===== src/rtl/rv32_mem_pkg.sv =====
// rtl/rv32_mem_pkg.sv - shared state encoding and access-legality check for the RV32 memory port
package rv32_mem_pkg;

  typedef enum logic [1:0] {
    ST_IDLE   = 2'd0,
    ST_RESP_I = 2'd1,
    ST_RESP_D = 2'd2
  } state_e;

  // Legal when word aligned (if required) and inside a 2**aw-word RAM (if range checking).
  function automatic logic access_ok(input logic [31:0] addr, input logic need_align,
                                     input int unsigned aw, input logic range_check);
    logic [31:0] hi;
    hi = addr >> (aw + 32'd2);
    access_ok = !(need_align && (addr[1:0] != 2'b00)) && !(range_check && (hi != 32'd0));
  endfunction

endpackage


===== src/rtl/rv32_mem_addr_check.sv =====
// rtl/rv32_mem_addr_check.sv - combinational legality check for one requester's byte address
module rv32_mem_addr_check
  import rv32_mem_pkg::*;
#(
  parameter int unsigned AW          = 8,
  parameter bit          RANGE_CHECK = 1'b1
) (
  input  logic [31:0] addr_i,
  input  logic        align_i,
  output logic        ok_o
);

  assign ok_o = access_ok(addr_i, align_i, AW, RANGE_CHECK);

endmodule


===== src/rtl/rv32_mem_arbiter.sv =====
// rtl/rv32_mem_arbiter.sv - shares one single-port word RAM between fetch and load/store channels
module rv32_mem_arbiter
  import rv32_mem_pkg::*;
#(
  parameter int unsigned AW          = 8,
  parameter bit          RANGE_CHECK = 1'b1,
  parameter int unsigned CNT_W       = 16
) (
  input  logic             clk,
  input  logic             rst,
  input  logic             i_req,
  input  logic [31:0]      i_addr,
  output logic             i_ack,
  output logic [31:0]      i_rdata,
  input  logic             d_read,
  input  logic             d_write,
  input  logic [31:0]      d_addr,
  input  logic [31:0]      d_wdata,
  input  logic [3:0]       d_mask,
  output logic             d_ack,
  output logic [31:0]      d_rdata,
  output logic             err,
  output logic             ram_en,
  output logic [3:0]       ram_we,
  output logic [AW-1:0]    ram_addr,
  output logic [31:0]      ram_wdata,
  input  logic [31:0]      ram_rdata,
  output logic [CNT_W-1:0] i_wait_cnt
);

  state_e           state_q;
  logic             i_ack_q, d_ack_q, err_q, d_upd_q;
  logic [31:0]      i_rdata_q, d_rdata_q;
  logic [CNT_W-1:0] cnt_q;
  logic             i_ok, d_ok, d_req, i_elig, d_elig, grant_i, grant_d, i_bad, d_bad;

  rv32_mem_addr_check #(.AW(AW), .RANGE_CHECK(RANGE_CHECK)) u_chk_i (
    .addr_i(i_addr), .align_i(1'b1), .ok_o(i_ok)
  );

  // Stores may be byte-misaligned; only loads need word alignment.
  rv32_mem_addr_check #(.AW(AW), .RANGE_CHECK(RANGE_CHECK)) u_chk_d (
    .addr_i(d_addr), .align_i(d_read), .ok_o(d_ok)
  );

  // The requester being acked this cycle still holds its req, so it sits out arbitration.
  assign d_req   = d_read | d_write;
  assign i_elig  = i_req && (state_q != ST_RESP_I);
  assign d_elig  = d_req && (state_q != ST_RESP_D);
  assign grant_d = d_elig;
  assign grant_i = i_elig && !d_elig;
  assign d_bad   = (d_read && d_write) || !d_ok;
  assign i_bad   = !i_ok;

  assign ram_en    = !rst && ((grant_d && !d_bad) || (grant_i && !i_bad));
  assign ram_we    = (!rst && grant_d && !d_bad && d_write) ? d_mask : 4'b0000;
  assign ram_addr  = grant_d ? d_addr[AW+1:2] : i_addr[AW+1:2];
  assign ram_wdata = d_wdata;

  // RAM data arrives in the ack cycle, so read data is forwarded there and held afterwards.
  assign i_ack      = i_ack_q && !rst;
  assign d_ack      = d_ack_q && !rst;
  assign err        = err_q && !rst;
  assign i_rdata    = i_ack ? (err ? 32'd0 : ram_rdata) : i_rdata_q;
  assign d_rdata    = (d_ack && d_upd_q) ? (err ? 32'd0 : ram_rdata) : d_rdata_q;
  assign i_wait_cnt = cnt_q;

  always_ff @(posedge clk) begin
    if (rst) begin
      state_q   <= ST_IDLE;
      i_ack_q   <= 1'b0;
      d_ack_q   <= 1'b0;
      err_q     <= 1'b0;
      d_upd_q   <= 1'b0;
      i_rdata_q <= 32'd0;
      d_rdata_q <= 32'd0;
      cnt_q     <= '0;
    end else begin
      i_rdata_q <= i_rdata;
      d_rdata_q <= d_rdata;
      i_ack_q   <= grant_i;
      d_ack_q   <= grant_d;
      err_q     <= (grant_d && d_bad) || (grant_i && i_bad);
      d_upd_q   <= grant_d && (d_read || d_bad);
      if (grant_d)      state_q <= ST_RESP_D;
      else if (grant_i) state_q <= ST_RESP_I;
      else              state_q <= ST_IDLE;
      if (i_req && !grant_i && (cnt_q != '1)) cnt_q <= cnt_q + 1'b1;
    end
  end

endmodule


===== config.mk =====
export PLATFORM = ihp-sg13g2
export DESIGN_NAME = rv32_mem_arbiter
export DESIGN_NICKNAME = d
export VERILOG_FILES = /design/src/rtl/rv32_mem_pkg.sv /design/src/rtl/rv32_mem_addr_check.sv /design/src/rtl/rv32_mem_arbiter.sv
export SDC_FILE = /design/constraint.sdc
export NUM_CORES = 1
export LEC_CHECK = 0
export BUFFER_PORTS_ARGS = -buffer_cell sg13g2_buf_2
export CORE_MARGIN = 20
export CORE_UTILIZATION = 47
export DETAILED_ROUTE_END_ITERATION = 8
export GPL_ROUTABILITY_DRIVEN = 0
export PLACE_DENSITY = 0.89
export SYNTH_ARGS = -nofsm -noshare
export SYNTH_HDL_FRONTEND = slang
export SYNTH_SLANG_ARGS = --single-unit
export TNS_END_PERCENT = 20

===== constraint.sdc =====
create_clock -name clk -period 1.4 [get_ports clk]
set_input_delay 0.28 -clock clk [delete_from_list [all_inputs] [get_ports clk]]
set_output_delay 0.28 -clock clk [all_outputs]
set_load 0.03 [all_outputs]

==> results of run 1 <==
-- Yosys cell counts, drive strengths merged --
library cell    n  area (um2)
mux2            8       145.2
dfrbpq         85        4164
nor2           13       94.35
nand4           8       87.09
nor2b          67       607.8
tiehi           1       7.258
o21ai          68       616.9
a221oi          2       29.03
nor4           16       196.0
a21oi           7       63.50
nor3           14       127.0
xor2            6       87.09
nand2         102       740.3
and2           13       117.9
and4            3       43.55
nand3b          1       12.70
nand2b          4       36.29
nand3           6       54.43
and3            2       25.40
inv            13       70.76
a22oi           2       21.70
buf            63       475.4
-- registers in the layout (all words and copies together) (netlist names) --
signal,count
d_upd_q,1
i_rdata_q,32
i_ack_q,1
i_wait_cnt,16
err_q,1
d_rdata_q,32
state_q,2
-- logic make-up (layout without fill, tap and decap cells) --
group	after synthesis	after routing	synth area share
and+or+nand+nor	249	249	0.2739
DFF	85	85	0.5322
AOI/OAI and AO/OA	79	79	0.09345
buffers and inverters	76	325	0.06981
muxes	8	8	0.01855
xor gates and xnor gates	6	6	0.01113
other	1	85	0.0009277
-- power by group through the flow --
| stage | logic, uW | registers [uW] | clock network, uW |
|---|---|---|---|
| after global placement | 511 | 3390 | 0 |
| after floorplan | 344 | 3390 | 0 |
| final | 608 | 3360 | 1530 |
| after CTS | 586 | 3360 | 1560 |
| after detailed placement | 525 | 3390 | 0 |
| after global routing | 655 | 3360 | 1660 |
-- worst min-delay path: stages --
cell and delay, ps:
buf_2 90, nand2b_1 50, a221oi_1 70
-- worst max-delay path by stage --
| stage | from | to | slack, ps | cells after the start |
|---|---|---|---|---|
| global route | state_q[1] | d_rdata[10] | -200 | 8 |
| CTS | state_q[1] | d_rdata[0] | -120 | 6 |
| finish | state_q[1] | d_rdata[10] | -120 | 8 |
| detailed placement | d_addr[30] | ram_we[1] | -100 | 7 |
| floorplan | rst | d_rdata_q[10] | -10 | 7 |
| global placement | d_addr[28] | ram_we[1] | -90 | 7 |
-- what timing repair did --
action,in CTS,in global routing
pin swaps,35,21
resized for setup,71,18
setup buffers,23,4
setup endpoints to repair,76,78
-- per-layer routing --
| metal | wire [um] | track usage | vias up |
|---|---|---|---|
| Metal5 | 0 | 0 | - |
| Metal4 | 870 | 0.004177 | 0 |
| Metal3 | 9474 | 0.1559 | 162 |
| Metal2 | 11070 | 0.2540 | 2008 |
| Metal1 | - | - | 2276 |
-- stage by stage --
step	total power (uW)	setup WS, ps
final	5492	-120.0
after global routing	5670	-199.7
after CTS	5496	-119.4
after detailed placement	3916	-100.9
after global placement	3899	-93.14
after floorplan	3733	-10.05
-- area by class of cell --
type	count	area, um2
multi-input cells	342	3197
fillers	754	4596
clock buffers	17	391.9
repair buffers	284	2941
tie cells	85	616.9
clock inverters	11	59.88
inverters	13	76.20
flip-flops and latches	85	4168
==> impl_metrics.prom, run 1 <==
# TYPE chip_impl_metric gauge
chip_impl_metric{name="register_to_register_path_setup_slack",unit="ps"} -60
chip_impl_metric{name="top_level_ports",unit=""} 265
chip_impl_metric{name="p_comb_frac",unit=""} 0.111
chip_impl_info{name="final_cell_mix",value="buf_2 (198), tiehi (85), nand2_1 (84)"} 1
chip_impl_metric{name="die-height",unit="um"} 169.0
chip_impl_metric{name="wire_length_of_the_first_global_routing_pass",unit="um"} 31890
chip_impl_metric{name="design.core.area",unit="um2"} 16050
chip_impl_info{name="series_of_cell_instances_along_the_critical_path",value="nor2b_2, nand2_2, buf_8, buf_16, buf_16, nand2_2, o21ai_1, buf_2"} 1
chip_impl_info{name="violations",value="fanout limit, setup timing"} 1
chip_impl_info{name="hold_path_end",value="d_upd_q"} 1
chip_impl_metric{name="slew_limit_headroom",unit=""} 0.9048
chip_impl_metric{name="first_iter_violations",unit=""} 248
chip_impl_metric{name="seq_power_share",unit=""} 0.611
chip_impl_metric{name="initial_cell_density_of_the_core",unit=""} 0.4876
chip_impl_metric{name="final_max_slew_viols",unit=""} 0
chip_impl_metric{name="fin_nets",unit=""} 965
chip_impl_metric{name="detailed_place_hpwl",unit="um"} 17140
chip_impl_metric{name="max_fclk",unit="GHz"} 0.6579
chip_impl_metric{name="setup_violations",unit=""} 50
chip_impl_info{name="result_of_the_run",value="complete, but fails checks"} 1
chip_impl_metric{name="worst_ep_required_time",unit="ps"} 1120
chip_impl_metric{name="finalWorstPathRequiredPeriod",unit="ps"} 1520
chip_impl_metric{name="placed_cells",unit=""} 783
chip_impl_metric{name="hold_path_depth",unit=""} 3
chip_impl_metric{name="synth-warning-count",unit=""} 1
chip_impl_metric{name="post_cts_hold_buffer_count",unit=""} 0
chip_impl_metric{name="insertedDiodeCount",unit=""} 0
chip_impl_metric{name="drt.antenna.violating_nets",unit=""} 0
chip_impl_metric{name="drive_gt1_frac",unit=""} 0.3333
chip_impl_metric{name="number_of_antenna_violations_at_the_first_check_in_global_routing",unit=""} 0
chip_impl_metric{name="insertion_delay",unit="ps"} 330
chip_impl_metric{name="via_count",unit=""} 4446
chip_impl_metric{name="netlist_instances",unit=""} 504
chip_impl_metric{name="final_area",unit="um2"} 11450
chip_impl_info{name="cpMaxStageDelayCell",value="dfrbpq_2"} 1
chip_impl_metric{name="grt.total_usage",unit=""} 0.1004
chip_impl_metric{name="grt_max_degree",unit=""} 17
chip_impl_metric{name="layout_worst_path_cycle_share",unit=""} 1.086
chip_impl_metric{name="p_switching",unit="uW"} 989.2
chip_impl_metric{name="leakage_power",unit="uW"} 0.3685
chip_impl_metric{name="arrival_time_at_the_worst_endpoint",unit="ps"} 1240
chip_impl_metric{name="power.clock.fraction",unit=""} 0.278
chip_impl_metric{name="route.detailed.wl_per_inst",unit="um"} 25.59
chip_impl_metric{name="synth-seq-area-share",unit=""} 0.5322
chip_impl_metric{name="cts_buffer_depth",unit=""} 2
chip_impl_metric{name="peakVddDrop",unit="uV"} 18890
chip_impl_metric{name="synth.ff_latch_count",unit=""} 85
chip_impl_metric{name="grt_overflow",unit=""} 0
chip_impl_info{name="commonest_non_fill_non_tap_cell_in_the_layout",value="buf_2"} 1
chip_impl_metric{name="drv_fanout",unit=""} 1
chip_impl_info{name="cts_tree",value="built"} 1
chip_impl_metric{name="crit_path_max_fanout",unit=""} 8
chip_impl_metric{name="design.die.area",unit="um2"} 28570
chip_impl_metric{name="final_cell_count_no_fill",unit=""} 837
chip_impl_metric{name="timing_hold_violations_final",unit=""} 0
chip_impl_info{name="reg2reg_from",value="state_q[1]"} 1
chip_impl_metric{name="portBuffers",unit=""} 200
chip_impl_metric{name="fin_util",unit=""} 0.7136
chip_impl_metric{name="timing_worst_slew_pin_value",unit="ps"} 238.8
chip_impl_info{name="crit_family",value="buffers and inverters"} 1
chip_impl_info{name="worstSetupStartpointType",value="flop"} 1
chip_impl_metric{name="netSwitchingFraction",unit=""} 0.1801
chip_impl_metric{name="final_critical_path_setup_slack",unit="ps"} -120.0
chip_impl_metric{name="syn_avg_cell_area",unit="um2"} 15.52
chip_impl_metric{name="cts.reportedPaths.clkPinSlew",unit="ps"} 30
chip_impl_metric{name="internal_power",unit="uW"} 4503
chip_impl_metric{name="max_cap_viol_count",unit=""} 0
chip_impl_metric{name="htree_num_levels",unit=""} 4
chip_impl_metric{name="layout-area-overhead-vs-synth",unit="%"} 46.36
chip_impl_metric{name="reg2reg_depth",unit=""} 16
chip_impl_metric{name="worst_path_largest_cell_delay",unit="ps"} 210
chip_impl_info{name="class_of_the_tightest_hold_or_removal_check",value="input port to flop"} 1
chip_impl_metric{name="power_density",unit="nW/um2"} 479.6
chip_impl_metric{name="syn-cell-area",unit="um2"} 7824
chip_impl_metric{name="drt-total-wl",unit="um"} 21420
chip_impl_metric{name="worst_hold_slack",unit="ps"} 200.6
chip_impl_metric{name="synthDistinctLibCells",unit=""} 25
chip_impl_metric{name="dpl-instance-area",unit="um2"} 10310
chip_impl_metric{name="cp.buffers_inverters",unit=""} 4
chip_impl_info{name="crit-reg2reg-capture",value="d_rdata_q[3]"} 1
chip_impl_metric{name="taps",unit=""} 0
chip_impl_metric{name="drt_pass1_iterations",unit=""} 5
chip_impl_metric{name="fp.dieW",unit="um"} 169.0
chip_impl_metric{name="clock_skew",unit="ps"} 5.189
chip_impl_metric{name="tritoncts_buffer_count",unit=""} 17
chip_impl_info{name="timing.hold.worst.start",value="d_write"} 1
chip_impl_metric{name="setup_total_negative_slack",unit="ps"} -3530
chip_impl_info{name="rsz0062_at_grt",value="yes"} 1
chip_impl_info{name="crit_type",value="flop to output port"} 1
chip_impl_metric{name="clock_sinks",unit=""} 85
chip_impl_info{name="cts_root_buf",value="buf_4"} 1
chip_impl_metric{name="rows",unit=""} 33
chip_impl_metric{name="first_global_vias",unit=""} 4487
chip_impl_metric{name="vias_per_cell",unit=""} 5.312
chip_impl_metric{name="route.detailed.drc",unit=""} 0
chip_impl_info{name="crit_path_end_kind",value="output port"} 1
Power figures use the tool's default switching activity.
==> run 2, diff against run 1 <==
CORE_MARGIN = default   (was 20)
RECOVER_POWER = 25   (was default)
==> run 2 against run 1 <==
Compared with the run above: the run still ends with fanout limit, setup timing unresolved; maximum frequency is 6.6% lower; die area is 5.8% lower; global-route usage is 0.37 points higher; final area is 4.1% higher; clock power hardly changed; core utilization is 2.9 points higher; first-iteration DRC count is 19% higher; non-clock buffer count is 41 higher; worst hold slack worse by 10 ps; sequential share of layout area is 1.5 points lower; combinational power is 5.1% higher; critical path type unchanged.
==> impl_metrics.prom, run 2 (synthesis results as in run 1) <==
# TYPE chip_impl_metric gauge
chip_impl_metric{name="via_count",unit=""} 4537
chip_impl_metric{name="worst_ep_required_time",unit="ps"} 1120
chip_impl_metric{name="p_comb_frac",unit=""} 0.115
chip_impl_metric{name="initial_cell_density_of_the_core",unit=""} 0.4876
chip_impl_metric{name="peakVddDrop",unit="uV"} 14810
chip_impl_metric{name="netSwitchingFraction",unit=""} 0.1837
chip_impl_metric{name="die-height",unit="um"} 164.0
chip_impl_metric{name="post_cts_hold_buffer_count",unit=""} 0
chip_impl_metric{name="top_level_ports",unit=""} 265
chip_impl_metric{name="setup_total_negative_slack",unit="ps"} -7402
chip_impl_info{name="cts_tree",value="built"} 1
chip_impl_metric{name="max_cap_viol_count",unit=""} 0
chip_impl_info{name="crit_path_end_kind",value="output port"} 1
chip_impl_info{name="startpoint",value="state_q[1]"} 1
chip_impl_metric{name="route.detailed.wl_per_inst",unit="um"} 24.87
chip_impl_metric{name="layout-area-overhead-vs-synth",unit="%"} 52.39
chip_impl_metric{name="finalWorstPathRequiredPeriod",unit="ps"} 1627
chip_impl_metric{name="fp.dieW",unit="um"} 164.0
chip_impl_metric{name="clock_sinks",unit=""} 85
chip_impl_info{name="rsz0062_at_grt",value="yes"} 1
chip_impl_metric{name="total_power",unit="uW"} 5539
chip_impl_metric{name="number_of_antenna_violations_at_the_first_check_in_global_routing",unit=""} 0
chip_impl_metric{name="drt.antenna.violating_nets",unit=""} 0
chip_impl_metric{name="portBuffers",unit=""} 200
chip_impl_info{name="class_of_the_tightest_hold_or_removal_check",value="input port to flop"} 1
chip_impl_metric{name="insertedDiodeCount",unit=""} 0
chip_impl_metric{name="taps",unit=""} 0
chip_impl_info{name="final_cell_mix",value="buf_2 (198), tiehi (85), dfrbpq_1 (84)"} 1
chip_impl_metric{name="max_fclk",unit="GHz"} 0.6146
chip_impl_metric{name="grt_overflow",unit=""} 0
chip_impl_metric{name="drive_gt1_frac",unit=""} 0.3326
chip_impl_metric{name="internal_power",unit="uW"} 4521
chip_impl_metric{name="final_cell_count_no_fill",unit=""} 878
chip_impl_metric{name="final_critical_path_setup_slack",unit="ps"} -227.0
chip_impl_metric{name="setup_violations",unit=""} 58
chip_impl_metric{name="cts.reportedPaths.clkPinSlew",unit="ps"} 30
chip_impl_metric{name="detailed_place_hpwl",unit="um"} 16660
chip_impl_metric{name="htree_num_levels",unit=""} 4
chip_impl_metric{name="drt_pass1_iterations",unit=""} 4
chip_impl_metric{name="drt-total-wl",unit="um"} 21840
chip_impl_metric{name="seq_power_share",unit=""} 0.606
chip_impl_info{name="timing.hold.worst.start",value="d_read"} 1
chip_impl_metric{name="power_density",unit="nW/um2"} 464.6
chip_impl_metric{name="p_switching",unit="uW"} 1017
chip_impl_info{name="cp_common_cell",value="buf_16"} 1
chip_impl_metric{name="placed_cells",unit=""} 813
chip_impl_metric{name="route.detailed.drc",unit=""} 0
chip_impl_metric{name="drv_fanout",unit=""} 1
chip_impl_metric{name="grt.total_usage",unit=""} 0.1042
chip_impl_metric{name="slew_limit_headroom",unit=""} 0.8725
chip_impl_metric{name="worst_path_largest_cell_delay",unit="ps"} 190
chip_impl_info{name="cts_root_buf",value="buf_4"} 1
chip_impl_metric{name="vias_per_cell",unit=""} 5.167
chip_impl_metric{name="first_iter_violations",unit=""} 295
chip_impl_metric{name="first_global_vias",unit=""} 4580
chip_impl_metric{name="power.clock.fraction",unit=""} 0.279
chip_impl_metric{name="design.die.area",unit="um2"} 26900
chip_impl_info{name="commonest_non_fill_non_tap_cell_in_the_layout",value="buf_2"} 1
chip_impl_info{name="result_of_the_run",value="complete, but fails checks"} 1
chip_impl_metric{name="arrival_time_at_the_worst_endpoint",unit="ps"} 1350
chip_impl_metric{name="timing_worst_slew_pin_value",unit="ps"} 319.8
chip_impl_info{name="violations",value="fanout limit, setup timing"} 1
chip_impl_metric{name="fin_util",unit=""} 0.7430
chip_impl_metric{name="rows",unit=""} 33
chip_impl_info{name="crit_type",value="flop to output port"} 1
chip_impl_metric{name="grt_max_degree",unit=""} 17
chip_impl_info{name="cpMaxStageDelayCell",value="dfrbpq_2"} 1
chip_impl_info{name="series_of_cell_instances_along_the_critical_path",value="nor2b_2, nand2_2, buf_8, buf_16, buf_16, o21ai_1, buf_2"} 1
chip_impl_info{name="reg2reg_from",value="state_q[1]"} 1
chip_impl_metric{name="final_max_slew_viols",unit=""} 0
chip_impl_metric{name="clock_skew",unit="ps"} 6.501
chip_impl_metric{name="wire_length_of_the_first_global_routing_pass",unit="um"} 31280
chip_impl_metric{name="fin_nets",unit=""} 1006
chip_impl_metric{name="crit_path_max_fanout",unit=""} 8
chip_impl_metric{name="cts_buffer_depth",unit=""} 2
chip_impl_metric{name="design.core.area",unit="um2"} 16050
chip_impl_info{name="worstSetupStartpointType",value="flop"} 1
chip_impl_metric{name="leakage_power",unit="uW"} 0.3546
chip_impl_metric{name="layout_worst_path_cycle_share",unit=""} 1.162
chip_impl_metric{name="tritoncts_buffer_count",unit=""} 17
chip_impl_metric{name="placement.setup.worst_slack",unit="ps"} -125.9
chip_impl_metric{name="timing_hold_violations_final",unit=""} 0
chip_impl_metric{name="insertion_delay",unit="ps"} 340
==> run 2: routing by layer <==
| layer | wire length (um) | share of wire | vias to the layer above | track usage |
|---|---|---|---|---|
| Metal1 | - | - | 2354 | - |
| Metal2 | 11820 | 0.54 | 2042 | 0.2696 |
| Metal3 | 9339 | 0.43 | 141 | 0.1566 |
| Metal4 | 680 | 0.031 | 0 | 0.003062 |
| Metal5 | 0 | 0 | - | 0 |
==> run 2: power by group through the flow <==
stage / sequential (uW) / combinational (uW) / clock [uW]
2_1_floorplan: 3390 / 344 / 0
3_3_place_gp: 3390 / 526 / 0
3_5_place_dp: 3390 / 540 / 0
4_1_cts: 3350 / 579 / 1570
5_1_grt: 3350 / 683 / 1680
6_report: 3360 / 639 / 1540
==> run 2: through the flow <==
stage	instance area (um2)	hold slack [ps]
after global routing	11920	183.2
after floorplan	8444	307.7
final	11920	190.6
after detailed placement	10590	306.9
after global placement	10580	299.9
after CTS	11390	173.5
==> run 2: final cells by class <==
| cell class | instances | area [um2] |
|---|---|---|
| tie cells | 85 | 616.9 |
| inverters | 13 | 72.58 |
| flip-flops and latches | 85 | 4166 |
| repair buffers | 325 | 3398 |
| fillers | 704 | 4124 |
| clock inverters | 11 | 59.88 |
| clock buffers | 17 | 391.9 |
| multi-input cells | 342 | 3217 |
==> run 2: final timing paths <==
check	endpoint	cells past startpoint	slack (ps)
max	d_rdata[30]	7	-230
min	d_upd_q	3	190
max reg2reg	d_rdata_q[19]	14	-130
min reg2reg	i_wait_cnt[3]	2	320
==> run 2: critical path, delay by kind of cell (launching register included) <==
family                 cells  cell delay (ps)
AOI/OAI and AO/OA          1              140
and+or+nand+nor            2              240
DFF                        1              190
buffers and inverters      4              430
==> run 2: what timing repair did <==
action | in CTS | in global routing
endpoints found under the setup margin | 77 | 79
pin swaps | 21 | 45
resized for setup | 33 | 69
setup buffers | 26 | 17
==> run 3, diff against run 2 <==
CORE_UTILIZATION = 50   (was 47)
PLACE_DENSITY = 0.94   (was 0.89)
clock period = 1.9 ns   (was 1.4 ns; I/O delays follow)
==> run 3 against run 2 <==
Compared with the run above: the run ends with fanout limit unresolved; register-to-register slack gained 600 ps; sequential share of layout area grew 4.4 points; die area shrank 4.7%; critical path type unchanged; highest routed layer is now Metal5.
==> impl_metrics.prom, run 3 (synthesis results as in run 1) <==
# TYPE chip_impl_metric gauge
chip_impl_info{name="result_of_the_run",value="complete, but fails checks"} 1
chip_impl_info{name="violations",value="fanout limit"} 1
chip_impl_info{name="cts_root_buf",value="buf_4"} 1
chip_impl_metric{name="insertion_delay",unit="ps"} 340
chip_impl_metric{name="layout-area-overhead-vs-synth",unit="%"} 35.44
chip_impl_metric{name="number_of_antenna_violations_at_the_first_check_in_global_routing",unit=""} 0
chip_impl_info{name="class_of_the_tightest_hold_or_removal_check",value="input port to flop"} 1
chip_impl_metric{name="peakVddDrop",unit="uV"} 11280
chip_impl_metric{name="final_cell_count_no_fill",unit=""} 802
chip_impl_metric{name="taps",unit=""} 0
chip_impl_metric{name="die-height",unit="um"} 160.1
chip_impl_metric{name="drive_gt1_frac",unit=""} 0.2793
chip_impl_metric{name="vias_per_cell",unit=""} 5.441
chip_impl_metric{name="via_count",unit=""} 4364
chip_impl_metric{name="setup_violations",unit=""} 0
chip_impl_metric{name="fp.dieW",unit="um"} 160.1
chip_impl_metric{name="drt_pass1_iterations",unit=""} 4
chip_impl_metric{name="layout_worst_path_cycle_share",unit=""} 0.9335
chip_impl_metric{name="placed_cells",unit=""} 772
chip_impl_metric{name="max_cap_viol_count",unit=""} 0
chip_impl_metric{name="sequential_cell_area",unit="um2"} 4164
chip_impl_metric{name="filler_cell_count",unit=""} 713
chip_impl_metric{name="power_density",unit="nW/um2"} 375.1
chip_impl_metric{name="cts_buffer_depth",unit=""} 2
chip_impl_metric{name="timing_worst_slew_pin_value",unit="ps"} 353.8
chip_impl_metric{name="drv_fanout",unit=""} 1
chip_impl_metric{name="crit_path_max_fanout",unit=""} 7
chip_impl_info{name="worstSetupStartpointType",value="flop"} 1
chip_impl_metric{name="first_iter_violations",unit=""} 256
chip_impl_metric{name="setup_total_negative_slack",unit="ps"} 0
chip_impl_metric{name="clock_skew",unit="ps"} 6.320
chip_impl_metric{name="grt_max_degree",unit=""} 17
chip_impl_info{name="final_cell_mix",value="buf_2 (203), nand2_1 (102), dfrbpq_1 (85), tiehi (85), o21ai_1 (68)"} 1
chip_impl_metric{name="grt.total_usage",unit=""} 0.1034
chip_impl_metric{name="wire_length_of_the_first_global_routing_pass",unit="um"} 29860
chip_impl_metric{name="worst_ep_required_time",unit="ps"} 1520
chip_impl_metric{name="drt-total-wl",unit="um"} 20110
chip_impl_metric{name="max_fclk",unit="GHz"} 0.5638
chip_impl_metric{name="route.detailed.drc",unit=""} 0
chip_impl_metric{name="detailed_place_hpwl",unit="um"} 16680
chip_impl_metric{name="dpl-instance-area",unit="um2"} 10130
chip_impl_metric{name="rows",unit=""} 32
chip_impl_metric{name="final_max_slew_viols",unit=""} 0
chip_impl_metric{name="timing_hold_violations_final",unit=""} 0
chip_impl_metric{name="cts.reportedPaths.clkPinSlew",unit="ps"} 40
chip_impl_metric{name="tritoncts_buffer_count",unit=""} 17
chip_impl_metric{name="slew_limit_headroom",unit=""} 0.8589
chip_impl_metric{name="arrival_time_at_the_worst_endpoint",unit="ps"} 1390
chip_impl_metric{name="design.core.area",unit="um2"} 15100
chip_impl_info{name="rsz0062_at_grt",value="no"} 1
chip_impl_metric{name="portBuffers",unit=""} 200
chip_impl_metric{name="top_level_ports",unit=""} 265
chip_impl_metric{name="htree_num_levels",unit=""} 4
chip_impl_metric{name="total_power",unit="uW"} 3975
chip_impl_info{name="commonest_non_fill_non_tap_cell_in_the_layout",value="buf_2"} 1
chip_impl_info{name="crit_path_end_kind",value="output port"} 1
chip_impl_metric{name="multi_input_area",unit="um2"} 3110
chip_impl_info{name="cts_tree",value="built"} 1
chip_impl_metric{name="first_global_vias",unit=""} 4248
chip_impl_metric{name="finalWorstPathRequiredPeriod",unit="ps"} 1774
chip_impl_metric{name="grt_overflow",unit=""} 0
chip_impl_metric{name="initial_cell_density_of_the_core",unit=""} 0.5183
chip_impl_metric{name="design.die.area",unit="um2"} 25630
chip_impl_metric{name="fin_nets",unit=""} 930
chip_impl_metric{name="final_area",unit="um2"} 10600
chip_impl_info{name="crit_type",value="flop to output port"} 1
chip_impl_metric{name="insertedDiodeCount",unit=""} 0
chip_impl_metric{name="clock_sinks",unit=""} 85
chip_impl_metric{name="route.detailed.wl_per_inst",unit="um"} 25.08
chip_impl_metric{name="drt.antenna.violating_nets",unit=""} 0
chip_impl_metric{name="leakage_power",unit="uW"} 0.3498
-- run 3: cell count changes in the layout (fill, tap and decap cells not counted), moves of 5 or more --
cell     delta
buf_4      -17
buf_8      -22
nand2_1    +22
buf_2       +5
nand2_2    -22
buf_16      -5
buf_1      -37
-- run 3: per-layer routing --
| metal | global-route usage | wire (um) |
|---|---|---|
| Metal2 | 0.2638 | 10340 |
| Metal3 | 0.1576 | 8895 |
| Metal4 | 0.005115 | 871 |
| Metal5 | 0 | 6 |
-- run 3: worst max-delay path, cell delays in order, from the launching register on --
cell	delay, ps
dfrbpq_1	230
nor2b_1	150
nand2_1	80
buf_1	130
buf_2	140
o21ai_1	170
buf_2	170
-- run 3: what timing repair did --
| action | CTS | global route |
|---|---|---|
| setup buffers | 0 | 2 |
| setup endpoints to repair | 0 | 11 |
| hold buffers | 0 | 0 |
| resized for setup | 0 | 4 |
-- run 3: layout make-up --
| cell class | count | area share |
|---|---|---|
| flip-flops and latches | 85 | 0.3930 |
| multi-input cells | 342 | 0.2935 |
| repair buffers | 249 | 0.2060 |
| tie cells | 85 | 0.05822 |
| clock buffers | 17 | 0.03699 |
| inverters | 13 | 0.006678 |
| clock inverters | 11 | 0.005651 |
-- run 3: path summary, 6_finish.rpt --
| path | from | endpoint | slack [ps] | cells after the start |
|---|---|---|---|---|
| max reg2reg | i_wait_cnt[0] | i_wait_cnt[13] | 470 | 5 |
| max | state_q[1] | d_rdata[1] | 130 | 6 |
| min reg2reg | i_wait_cnt[13] | i_wait_cnt[13] | 340 | 2 |
| min | d_write | d_upd_q | 280 | 3 |
-- run 3: power by group --
part | internal, uW | switching (uW)
clock | 652 | 471
combinational | 153 | 227
sequential | 2460 | 9.35
-- run 3: metrics by stage --
| step | hold WS [ps] | setup slack, ps | utilization |
|---|---|---|---|
| 2_1_floorplan | 305.7 | 133.2 | - |
| 3_3_place_gp | 307.0 | 237.7 | 0.6712 |
| 3_5_place_dp | 308.4 | 176.7 | 0.6712 |
| 4_1_cts | 272.0 | 54.89 | 0.7011 |
| 5_1_grt | 290.0 | 6.810 | 0.7019 |
| 6_report | 281.5 | 126.3 | 0.7019 |
